<file path="src/rtl/wu_fetch.sv">
`default_nettype none
// ============================================================================
//  Module   : wu_fetch
//  Purpose  : Work-unit instruction fetch stage. Issues one WU memory line
//             read per cycle from a system-supplied start address, throttled
//             by credits owned by the downstream WU decode buffer. Every read
//             already issued is guaranteed a decode-buffer slot.
//  Revision : 1.0  initial release
// ----------------------------------------------------------------------------
//  Ports
//    clk                   in   rising-edge clock
//    reset_poweron         in   asynchronous, active-high reset
//    sys__wuf__start       in   pulse: begin fetching at sys__wuf__start_addr
//    sys__wuf__start_addr  in   first line to fetch (sampled with start)
//    wud__wuf__release     in   pulse: decode freed one entry (one credit)
//    wud__wuf__stop        in   pulse: decode saw end of program
//    wuf__wum__read        out  registered read strobe to WU memory
//    wuf__wum__addr        out  registered read address (valid with read)
//    wuf__sys__busy        out  high while fetch is running or stalled
//    wuf__sys__count       out  reads issued since last start (wraps)
//    wuf__sys__credit_err  out  sticky: release arrived with credits full
// ============================================================================
module wu_fetch #(
    parameter int ADDR_WIDTH = 10,
    parameter int MEM_DEPTH  = 1024,
    parameter int CREDITS    = 4,
    parameter int CNT_WIDTH  = 16
) (
    input  logic                  clk,
    input  logic                  reset_poweron,
    input  logic                  sys__wuf__start,
    input  logic [ADDR_WIDTH-1:0] sys__wuf__start_addr,
    input  logic                  wud__wuf__release,
    input  logic                  wud__wuf__stop,
    output logic                  wuf__wum__read,
    output logic [ADDR_WIDTH-1:0] wuf__wum__addr,
    output logic                  wuf__sys__busy,
    output logic [CNT_WIDTH-1:0]  wuf__sys__count,
    output logic                  wuf__sys__credit_err
);

    localparam int                    CRED_W       = $clog2(CREDITS + 1);
    localparam logic [CRED_W-1:0]     CREDITS_FULL = CRED_W'(CREDITS);
    localparam logic [ADDR_WIDTH-1:0] ADDR_LAST    = ADDR_WIDTH'(MEM_DEPTH - 1);

    typedef enum logic [1:0] {
        ST_IDLE  = 2'd0,
        ST_RUN   = 2'd1,
        ST_STALL = 2'd2
    } state_t;

    state_t                 state_q,     state_d;
    logic [CRED_W-1:0]      credits_q,   credits_d;
    logic                   read_q,      read_d;
    logic [ADDR_WIDTH-1:0]  addr_q,      addr_d;
    logic [ADDR_WIDTH-1:0]  next_addr_q, next_addr_d;
    logic [CNT_WIDTH-1:0]   count_q,     count_d;
    logic                   busy_q,      busy_d;
    logic                   err_q,       err_d;

    logic                   credit_overflow;
    logic [ADDR_WIDTH-1:0]  base_addr;

    always_comb begin
        credit_overflow = 1'b0;
        credits_d       = credits_q;
        err_d           = err_q;
        state_d         = state_q;
        read_d          = 1'b0;
        base_addr       = next_addr_q;
        addr_d          = addr_q;
        next_addr_d     = next_addr_q;
        count_d         = count_q;
        busy_d          = 1'b0;

        // The read currently on the strobe consumes a credit; a release
        // returns one. A release into a full pool is an error and is dropped.
        credit_overflow = wud__wuf__release && (credits_q == CREDITS_FULL) && !read_q;
        if (credit_overflow) begin
            credits_d = credits_q;
        end else begin
            credits_d = credits_q - CRED_W'(read_q) + CRED_W'(wud__wuf__release);
        end
        err_d = err_q | credit_overflow;

        // Start has priority over stop so a coincident pair restarts fetch.
        if (sys__wuf__start) begin
            state_d = (credits_d == '0) ? ST_STALL : ST_RUN;
        end else if (state_q != ST_IDLE) begin
            if (wud__wuf__stop) begin
                state_d = ST_IDLE;
            end else begin
                state_d = (credits_d == '0) ? ST_STALL : ST_RUN;
            end
        end

        read_d = (state_d == ST_RUN) && (credits_d != '0);
        busy_d = (state_d != ST_IDLE);

        // next_addr_q holds the line the next read will use, so a start that
        // lands on an empty credit pool still remembers its start address.
        base_addr = sys__wuf__start ? sys__wuf__start_addr : next_addr_q;
        if (read_d) begin
            addr_d      = base_addr;
            next_addr_d = (base_addr == ADDR_LAST) ? '0 : base_addr + 1'b1;
        end else begin
            next_addr_d = base_addr;
        end

        // The count includes the read being placed on the strobe this edge.
        count_d = (sys__wuf__start ? '0 : count_q) + CNT_WIDTH'(read_d);
    end

    always_ff @(posedge clk or posedge reset_poweron) begin
        if (reset_poweron) begin
            state_q     <= ST_IDLE;
            credits_q   <= CREDITS_FULL;
            read_q      <= 1'b0;
            addr_q      <= '0;
            next_addr_q <= '0;
            count_q     <= '0;
            busy_q      <= 1'b0;
            err_q       <= 1'b0;
        end else begin
            state_q     <= state_d;
            credits_q   <= credits_d;
            read_q      <= read_d;
            addr_q      <= addr_d;
            next_addr_q <= next_addr_d;
            count_q     <= count_d;
            busy_q      <= busy_d;
            err_q       <= err_d;
        end
    end

    assign wuf__wum__read       = read_q;
    assign wuf__wum__addr       = addr_q;
    assign wuf__sys__busy       = busy_q;
    assign wuf__sys__count      = count_q;
    assign wuf__sys__credit_err = err_q;

endmodule
`default_nettype wire

</file>
<file path="config.mk">
export PLATFORM = asap7
export DESIGN_NAME = wu_fetch
export DESIGN_NICKNAME = d
export VERILOG_FILES = /design/src/rtl/wu_fetch.sv
export SDC_FILE = /design/constraint.sdc
export NUM_CORES = 1
export LEC_CHECK = 0
export BUFFER_PORTS_ARGS = -buffer_cell BUFx2_ASAP7_75t_R
export CORE_MARGIN = 1
export CORE_UTILIZATION = 50
export CORNER = BC
export DETAILED_ROUTE_END_ITERATION = 10
export GPL_TIMING_DRIVEN = 0
export MAX_ROUTING_LAYER = M5
export PLACE_DENSITY_LB_ADDON = 0.25
export SLEW_MARGIN = 40
export SYNTH_ARGS = -nofsm -noshare
export SYNTH_HDL_FRONTEND = slang
export SYNTH_SLANG_ARGS = --single-unit
export TNS_END_PERCENT = 1
</file>
<file path="constraint.sdc">
# times in ps, capacitances in fF
create_clock -name clk -period 581 [get_ports clk]
set_clock_uncertainty 5 [all_clocks]
set_input_delay 0 -clock clk [delete_from_list [all_inputs] [get_ports clk]]
set_output_delay 0 -clock clk [all_outputs]
set_load 5 [all_outputs]
</file>
==> results of run 1 <==
## power breakdown
group	internal [mW]	total, mW	switching, mW
Combinational	0.126	0.281	0.155
Sequential	0.140	0.166	0.0260
Clock	0.0293	0.0645	0.0352
## layer usage
metal,wire length [microns],vias up,share of wire (%)
M1,-,932,-
M2,228,1326,36
M3,317,115,51
M4,47,31,7.5
M5,33,0,5.3
M6,0,0,0
M7,0,-,0
## logic make-up (layout without fill, tap and decap cells)
logic type               after synthesis  in the layout  synth area share, %
buffers and inverters                 47            134                7.906
other                                  1             43               0.1303
AO/OA/AOI/OAI                         45             45                14.73
AND/OR/NAND/NOR                       74             74                20.11
XOR/XNOR                              16             16                7.950
flip-flops                            43             43                48.57
adder cells (fa/ha/maj)                1              1               0.6082
## stage by stage
step                setup WS, ps  utilization [%]  instances  instance area [sq um]  hold slack, ps
finish                     267.7            66.18        416                  43.71           3.273
global route               258.6            66.18        416                  43.71           3.747
CTS                        268.3            66.18        416                  43.71           2.195
floorplan                  290.2                -        269                  35.40           4.341
global placement           286.7            60.88        371                  40.21           17.29
detailed placement         283.6            60.91        371                  40.23           18.51
## flip-flops by register name, indices dropped and copies added (netlist names)
signal                count
wuf__sys__count          16
next_addr_q              10
wuf__wum__addr           10
credits_q                 3
state_q                   2
wuf__sys__busy            1
wuf__sys__credit_err      1
## worst max-delay path: cells and delay by family (launching register included)
family                   cells  cell delay, ps
buffers and inverters        3              50
XOR/XNOR                     4              89
AND/OR/NAND/NOR              3              55
flip-flops                   1              59
AO/OA/AOI/OAI                1              19
adder cells (fa/ha/maj)      1              21
## what timing repair did
| item | CTS | global route |
|---|---|---|
| hold endpoints to repair | 74 | 0 |
| hold buffers | 37 | 0 |
| setup buffers | 0 | 0 |
## cells in the final DEF (no fill, tap or decap)
master and instances:
OR3x1 7, AOI211x1 3, XOR2x1 5, OR2x2 7, AO21x1 14, BUFx6f 2, AND3x1 7, AO31x2 1
AND2x2 3, XNOR2x2 5, OAI21x1 6, NAND2x1 15, OA21x2 13, FAx1 1, AND4x1 4, NOR3x1 1
OR5x1 1, OR4x1 8, NOR2x1 21, AO32x1 1, XNOR2x1 2, OA211x2 5, TIEHIx1 43, XOR2x2 4
AOI21x1 2, INVx2 4, BUFx4f 1, BUFx8 2, DFFASRHQNx1 43, BUFx3 3, INVx1 32, BUFx2 90
## worst min-delay path by stage
| stage | start | end | slack, ps | cells after the start |
|---|---|---|---|---|
| final | wud__wuf__release | credits_q[1] | 3 | 5 |
| after detailed placement | wud__wuf__stop | wuf__sys__busy | 19 | 3 |
| after floorplan | wud__wuf__stop | wuf__sys__busy | 4 | 2 |
| after CTS | wud__wuf__release | credits_q[1] | 2 | 5 |
| after global placement | wud__wuf__stop | wuf__sys__busy | 17 | 3 |
| after global routing | wud__wuf__release | credits_q[1] | 4 | 5 |
## layout make-up
cell class | count | area share, %
sequential | 43 | 37.29
multi-input combinational | 136 | 33.32
timing repair buffer | 79 | 13.18
tie | 43 | 4.303
tap | 60 | 4.003
inverter | 36 | 3.736
buffer | 11 | 2.368
clock buffer | 8 | 1.801
==> results.cfg, run 1 <==
[outcome]
status = finished clean

[floorplanning]
io_pins = 44
die_area_sq_um = 103.9
fp-row-count = 30
die_w_microns = 10.19
core_area_sq_um = 66.05
initial_core_util_pct = 50.82
die_h_microns = 10.19

[timing]
rsz0062_at_grt = false
final_max_slew_viol_count = 0
finalSetupTns_ps = 0
min_period_over_period_pct = 53.92
max_slew_margin_pct = 57.31
finalSetupViolations = 0
worst_pin_slew_ps = 136.6
hold_viol = 0
finalCriticalPeriod_ps = 313.3
max_freq_ghz = 3.192

[setup_path]
cp.arrival_ps = 336
cp.required_ps = 604
crit_start = state_q[0]
start_kind = flop
cp_cell_sequence = XOR2x2 -> NAND2x1 -> FAx1 -> XOR2x1 -> XNOR2x1 -> OR2x2 -> OAI21x1 -> INVx2 -> BUFx3 -> AND3x1 -> XOR2x1 -> BUFx2
worstReg2RegEnd = next_addr_q[6]
critical-path-slowest-cell = DFFASRHQNx1
cp_common_cell = XOR2x1
crit_fanout = 10
worst_r2r_startpoint = state_q[0]
r2r_cells = 12
worst-setup-path-type = flop to flop
slowest_delay_ps = 59
end_kind = flop
r2r_slack_ps = 268
crit_path_end = next_addr_q[6]

[clock_tree]
cts.sinks = 43
clk_latency_ps = 40
clockRootBuffer = BUFx2
htree_levels = 2
clkTransAtPathRegs_ps = 28
clockBufferDepth = 2
cts_tree = built
cts_buffers = 5
ctsResizeCount = 0

[cells_and_area]
drive_gt1_share_pct = 39.33
diodes = 0
multi_input_area_sq_um = 14.57
register_area_sq_um = 16.30
syn2layout_area_growth_pct = 30.24
nFillCells = 361
final_nets = 371

[synthesis]
syn_area_sq_um = 33.56
synth_most_common_cell = DFFASRHQNx1
synth_common_cells = DFFASRHQNx1 (43), INVx1 (33), NOR2x1 (21)
ys_top_cells_by_area = DFFASRHQNx1 (49%), NOR2x1 (5.5%), INVx1 (4.3%)
syn_inst = 227
synth_warnings = 1
yosysSeqAreaShare_pct = 48.57
ys_ff_latch = 43
async_reset_ff_share_pct = 100.0
synth_top_area_share_pct = 48.57
synthFlopType = DFFASRHQNx1
syn_area_per_cell_sq_um = 0.1479
yosys.area.top_type = DFFASRHQNx1
synth_cell_types = 31

[job]
drv_cap = 0

[power_and_ir_drop]
ir_drop_v = 0.002763
leakagePower_nw = 20.96
fin_total_pwr_uw = 511.4
power_density_nw_per_um2 = 11700

[grt]
grt_first_pass_wirelength_microns = 1055
busiest_layer = M2
track_usage_pct = 10.63
grt_pass1_vias = 2321
grt_use_m4_pct = 2.419
grtUsagem3_pct = 16.59
overflow = 0
m2_usage_pct = 17.75
grt_max_degree = 44

[detailed_routing]
drt-total-wl_microns = 625
ant_nets = 0
drtIter0Drc = 33
first_pass_iters = 4
wl_per_cell_microns = 1.502
via_count = 2404
vias_per_cell = 5.779
drcViolationCount = 0

[placed_design]
routabilityCongestion = 0.5726
numPortBuffers = 42
dp_hpwl_microns = 441.1

[min_path]
holdCritPathClass = input pin to flop
(Power assumes the default switching activity.)
==> run 2: changes to the inputs <==
==> constraint.sdc (replaced) <==
# times in ps, capacitances in fF
create_clock -name clk -period 320 [get_ports clk]
set_clock_uncertainty 5 [all_clocks]
set_input_delay 0 -clock clk [delete_from_list [all_inputs] [get_ports clk]]
set_output_delay 0 -clock clk [all_outputs]
set_load 5 [all_outputs]
==> run 2 against run 1 <==
Effect of this change:
- total power rose by 83%
- count of clock-buffer cells in the layout did not move
- core utilization rose by 0.26 points
- largest cell class unchanged
- global-route usage did not move
==> results.cfg, run 2 (synthesis results as in run 1) <==
[setup_path]
cp_cell_sequence = XOR2x2 -> NAND2x1 -> FAx1 -> XOR2x1 -> XNOR2x1 -> OR2x2 -> OAI21x1 -> INVx2 -> BUFx3 -> AND3x1 -> XOR2x1 -> BUFx2
cp.arrival_ps = 331
cp_common_cell = XOR2x1
worst-setup-path-type = flop to flop
crit_fanout = 10
slowest_delay_ps = 55
path_buf_inv = 3
end_kind = flop
critical-path-slowest-cell = DFFASRHQNx1
cp.required_ps = 343
start_kind = flop
cpLargestDelayFamily = XOR/XNOR gates

[power_and_ir_drop]
ir_drop_v = 0.005021
p_switching_uw = 395.3
intPower_uw = 541.9
p_clk_share_pct = 12.5
leakagePower_nw = 21.09
combPwrFrac_pct = 55.6
fin_total_pwr_uw = 937.3
switching_share_pct = 42.18
sequentialPowerShare_pct = 31.9
power_density_nw_per_um2 = 21360

[detailed_routing]
drt-total-wl_microns = 629
drcViolationCount = 0
via_count = 2386
drtIter0Drc = 45
first_pass_iters = 4
ant_nets = 0
wl_per_cell_microns = 1.505
vias_per_cell = 5.708

[cells_and_area]
stdcell_count = 418
layout_common_cells = BUFx2 (90), DFFASRHQNx1 (43), TIEHIx1 (43)
drive_gt1_share_pct = 39.66
diodes = 0
nFillCells = 359
largest_register_ffs = 16
final_nets = 373
final_common_cell = BUFx2
syn2layout_area_growth_pct = 30.76

[timing]
final_max_slew_viol_count = 0
hold_viol = 0
rsz0062_at_grt = false
finalCriticalPeriod_ps = 308.5
worst_pin_slew_ps = 138.7
max_freq_ghz = 3.242
max_slew_margin_pct = 56.67
min_period_over_period_pct = 96.39
finalSetupViolations = 0
finalSetupTns_ps = 0

[grt]
overflow = 0
grt_first_pass_wirelength_microns = 1055
grt_pass1_vias = 2321
track_usage_pct = 10.63
grt_max_degree = 44

[floorplanning]
io_pins = 44
core_area_sq_um = 66.05
die_area_sq_um = 103.9
die_w_microns = 10.19
fp-row-count = 30
die_h_microns = 10.19
initial_core_util_pct = 50.82

[clock_tree]
clkTransAtPathRegs_ps = 28
cts_tree = built
clockBufferDepth = 2
cts.sinks = 43
clk_latency_ps = 40
htree_levels = 2
cts_buffers = 5
clockRootBuffer = BUFx2

[placed_design]
routabilityCongestion = 0.5726
dp_hpwl_microns = 441.1
numPortBuffers = 42
dp_cells = 371

[job]
drv_cap = 0

[min_path]
holdCritPathClass = input pin to flop

[outcome]
status = finished clean
==> run 2: metrics by stage <==
| step | hold WS (ps) | setup slack [ps] | cell area, sq um | utilization [%] |
|---|---|---|---|---|
| 2_1_floorplan | 4.341 | 29.24 | 35.40 | - |
| 3_3_place_gp | 17.29 | 25.73 | 40.21 | 60.88 |
| 3_5_place_dp | 18.51 | 22.56 | 40.23 | 60.91 |
| 4_1_cts | 2.195 | 7.349 | 43.71 | 66.18 |
| 5_1_grt | 4.073 | 1.341 | 43.89 | 66.45 |
| 6_report | 4.357 | 11.54 | 43.89 | 66.45 |
==> run 2: worst min-delay path: stages <==
cell,delay [ps]
BUFx2,11
BUFx6f,13
BUFx2,14
INVx2,11
AND3x1,14
==> run 2: repair_timing <==
item	CTS	global route
endpoints found under the hold margin	74	0
endpoints found under the setup margin	0	3
setup buffers	0	2
hold buffers	37	0
gates resized for setup	0	0
==> run 2: area by class of cell <==
cell class / count / area [sq um] / share of cell area, %
multi-input combinational: 136 / 14.57 / 33.19
clock buffer: 8 / 0.7873 / 1.794
inverter: 36 / 1.633 / 3.721
tap: 60 / 1.750 / 3.987
timing repair buffer: 81 / 5.934 / 13.52
buffer: 11 / 1.035 / 2.359
tie: 43 / 1.881 / 4.286
sequential: 43 / 16.30 / 37.14
==> run 2: metal layers <==
| metal | wire, microns | global-route usage (%) | vias up |
|---|---|---|---|
| M7 | 0 | - | - |
| M4 | 49 | 2.419 | 35 |
| M1 | - | - | 934 |
| M2 | 230 | 17.75 | 1295 |
| M5 | 34 | 3.149 | 0 |
| M3 | 314 | 16.59 | 122 |
| M6 | 0 | - | 0 |
==> run 2: path summary, 6_finish.rpt <==
kind	from	end	slack, ps	cells after the start
setup / recovery	state_q[0]	next_addr_q[2]	12	12
hold / removal	sys__wuf__start	wuf__sys__count[15]	4	5
setup reg to reg	state_q[0]	next_addr_q[2]	12	12
hold reg to reg	wuf__sys__credit_err	wuf__sys__credit_err	32	1
max in group asynchronous	reset_poweron	credits_q[2]	254	4
min in group asynchronous	reset_poweron	wuf__wum__addr[8]	6	4
==> run 2: power by group through the flow <==
stage | registers, mW | clock network, mW | logic, mW
finish | 0.299 | 0.117 | 0.521
global route | 0.303 | 0.123 | 0.543
CTS | 0.301 | 0.118 | 0.512
detailed placement | 0.306 | 0 | 0.492
global placement | 0.306 | 0 | 0.487
floorplan | 0.301 | 0 | 0.409
==> run 3: changes to the inputs <==
--- a/config.mk
+++ b/config.mk
@@ -7,7 +7,7 @@
 export LEC_CHECK = 0
 export BUFFER_PORTS_ARGS = -buffer_cell BUFx2_ASAP7_75t_R
 export CORE_MARGIN = 1
-export CORE_UTILIZATION = 50
+export CORE_UTILIZATION = 55
 export CORNER = BC
 export DETAILED_ROUTE_END_ITERATION = 10
 export GPL_TIMING_DRIVEN = 0
==> run 3 against run 2 <==
Effect of this change:
- final area shrank 0.56%
- first-iteration DRC count is 44% lower
- highest routed layer unchanged
- critical path type unchanged
- core utilization increased by 7.8 points
- register-to-register slack got worse by 2 ps
- sequential share of layout area grew 0.21 points
- clock power shrank 3%
- critical endpoint unchanged
- via count up 1.3%
==> results.cfg, run 3 (synthesis results as in run 1) <==
[outcome]
status = finished clean

[grt]
grt_first_pass_wirelength_microns = 994
track_usage_pct = 10.40
overflow = 0
grt_pass1_vias = 2249
grt_max_degree = 44

[detailed_routing]
via_count = 2417
first_pass_iters = 4
drtIter0Drc = 25
drcViolationCount = 0
drt-total-wl_microns = 625
ant_nets = 0
vias_per_cell = 5.852
wl_per_cell_microns = 1.513

[setup_path]
cpLargestDelayFamily = XOR/XNOR gates
cp_common_cell = XOR2x1
crit_start = credits_q[0]
r2r_slack_ps = 10
start_kind = flop
r2r_cells = 12
worst_r2r_startpoint = credits_q[0]
path_buf_inv = 3
crit_fanout = 10
crit_path_end = next_addr_q[2]
worstReg2RegEnd = next_addr_q[2]
cp.required_ps = 342
end_kind = flop
cp.arrival_ps = 333
critical-path-slowest-cell = DFFASRHQNx1
slowest_delay_ps = 57
worst-setup-path-type = flop to flop
cp_cell_sequence = XOR2x2 -> NAND2x1 -> FAx1 -> XOR2x1 -> XNOR2x1 -> OR2x2 -> OAI21x1 -> INVx2 -> BUFx3 -> AND3x1 -> XOR2x1 -> BUFx2
path_depth = 12

[placed_design]
place_area_sq_um = 40.11
numPortBuffers = 42
dp_hpwl_microns = 439.6
routabilityCongestion = 0.6087
dp_slack_ps = 22.70
dp_cells = 367

[floorplanning]
initial_core_util_pct = 57.09
die_w_microns = 9.811
die_h_microns = 9.811
core_area_sq_um = 58.79
io_pins = 44
fp-row-count = 28
die_area_sq_um = 96.26

[timing]
rsz0062_at_grt = false
hold_viol = 0
finalSetupViolations = 0
whs_ps = 3.713
worst_pin_slew_ps = 137.6
setup_slack_ps = 9.600
min_period_over_period_pct = 97.00
finalCriticalPeriod_ps = 310.4
final_max_slew_viol_count = 0
max_freq_ghz = 3.222
finalSetupTns_ps = 0
max_slew_margin_pct = 57.00

[clock_tree]
clockBufferDepth = 2
clkTransAtPathRegs_ps = 27
cts_buffers = 5
clk_latency_ps = 39
clockRootBuffer = BUFx2
cts.sinks = 43
cts_tree = built
htree_levels = 2
ctsResizeCount = 0

[cells_and_area]
stdcell_count = 413
nFillCells = 301
final_nets = 372
largest_register_ffs = 16
final_common_cell = BUFx2
final_cell_area_sq_um = 43.64
diodes = 0
syn2layout_area_growth_pct = 30.02
layout_common_cells = BUFx2 (91), DFFASRHQNx1 (43), TIEHIx1 (43)
final_util_pct = 74.23
drive_gt1_share_pct = 39.50

[min_path]
holdCritPathClass = input pin to flop

[power_and_ir_drop]
leakagePower_nw = 20.99
power_density_nw_per_um2 = 21200
ir_drop_v = 0.005903
fin_total_pwr_uw = 925.2

[job]
drv_cap = 0
run 3: worst reg2reg max path, stage delays in order, from the launching register on:
cell and delay, ps:
DFFASRHQNx1 57, XOR2x2 31, NAND2x1 8, FAx1 21
XOR2x1 22, XNOR2x1 19, OR2x2 19, OAI21x1 19
INVx2 16, BUFx3 22, AND3x1 28, XOR2x1 17
BUFx2 14
run 3: cell type report:
type,count,area (sq um),area share [%]
inverters,36,1.633,3.742
flip-flops and latches,43,16.30,37.35
plain buffers,11,1.035,2.372
repair buffers,80,5.847,13.40
tie cells,43,1.881,4.310
multi-input cells,136,14.57,33.38
well taps,56,1.633,3.742
clock buffers,8,0.7436,1.704
run 3: where the power goes:
| part | internal [mW] | switching, mW | leakage [nW] |
|---|---|---|---|
| Sequential | 0.253 | 0.0461 | 4.83 |
| Clock | 0.0502 | 0.0627 | 0.533 |
| Combinational | 0.232 | 0.281 | 15.6 |
run 3: worst min path at each step:
stage | start | to | slack [ps] | cells past startpoint
2_1_floorplan | wud__wuf__stop | wuf__sys__busy | 4 | 2
3_3_place_gp | wud__wuf__stop | wuf__sys__busy | 18 | 3
3_5_place_dp | wud__wuf__stop | wuf__sys__busy | 19 | 3
4_1_cts | wud__wuf__release | credits_q[1] | 3 | 5
5_1_grt | wud__wuf__release | credits_q[1] | 3 | 5
6_report | wud__wuf__release | credits_q[1] | 4 | 5
run 3: per-layer routing:
metal / wire [microns] / track usage (%)
M2: 233 / 17.42
M3: 314 / 16.56
M4: 54 / 2.262
M5: 22 / 2.620
M6: 0 / -
M7: 0 / -
run 3: timing repair:
item | CTS | global route
hold endpoints to repair | 75 | 0
endpoints found under the setup margin | 0 | 3
hold buffers | 37 | 0
setup buffers | 0 | 1
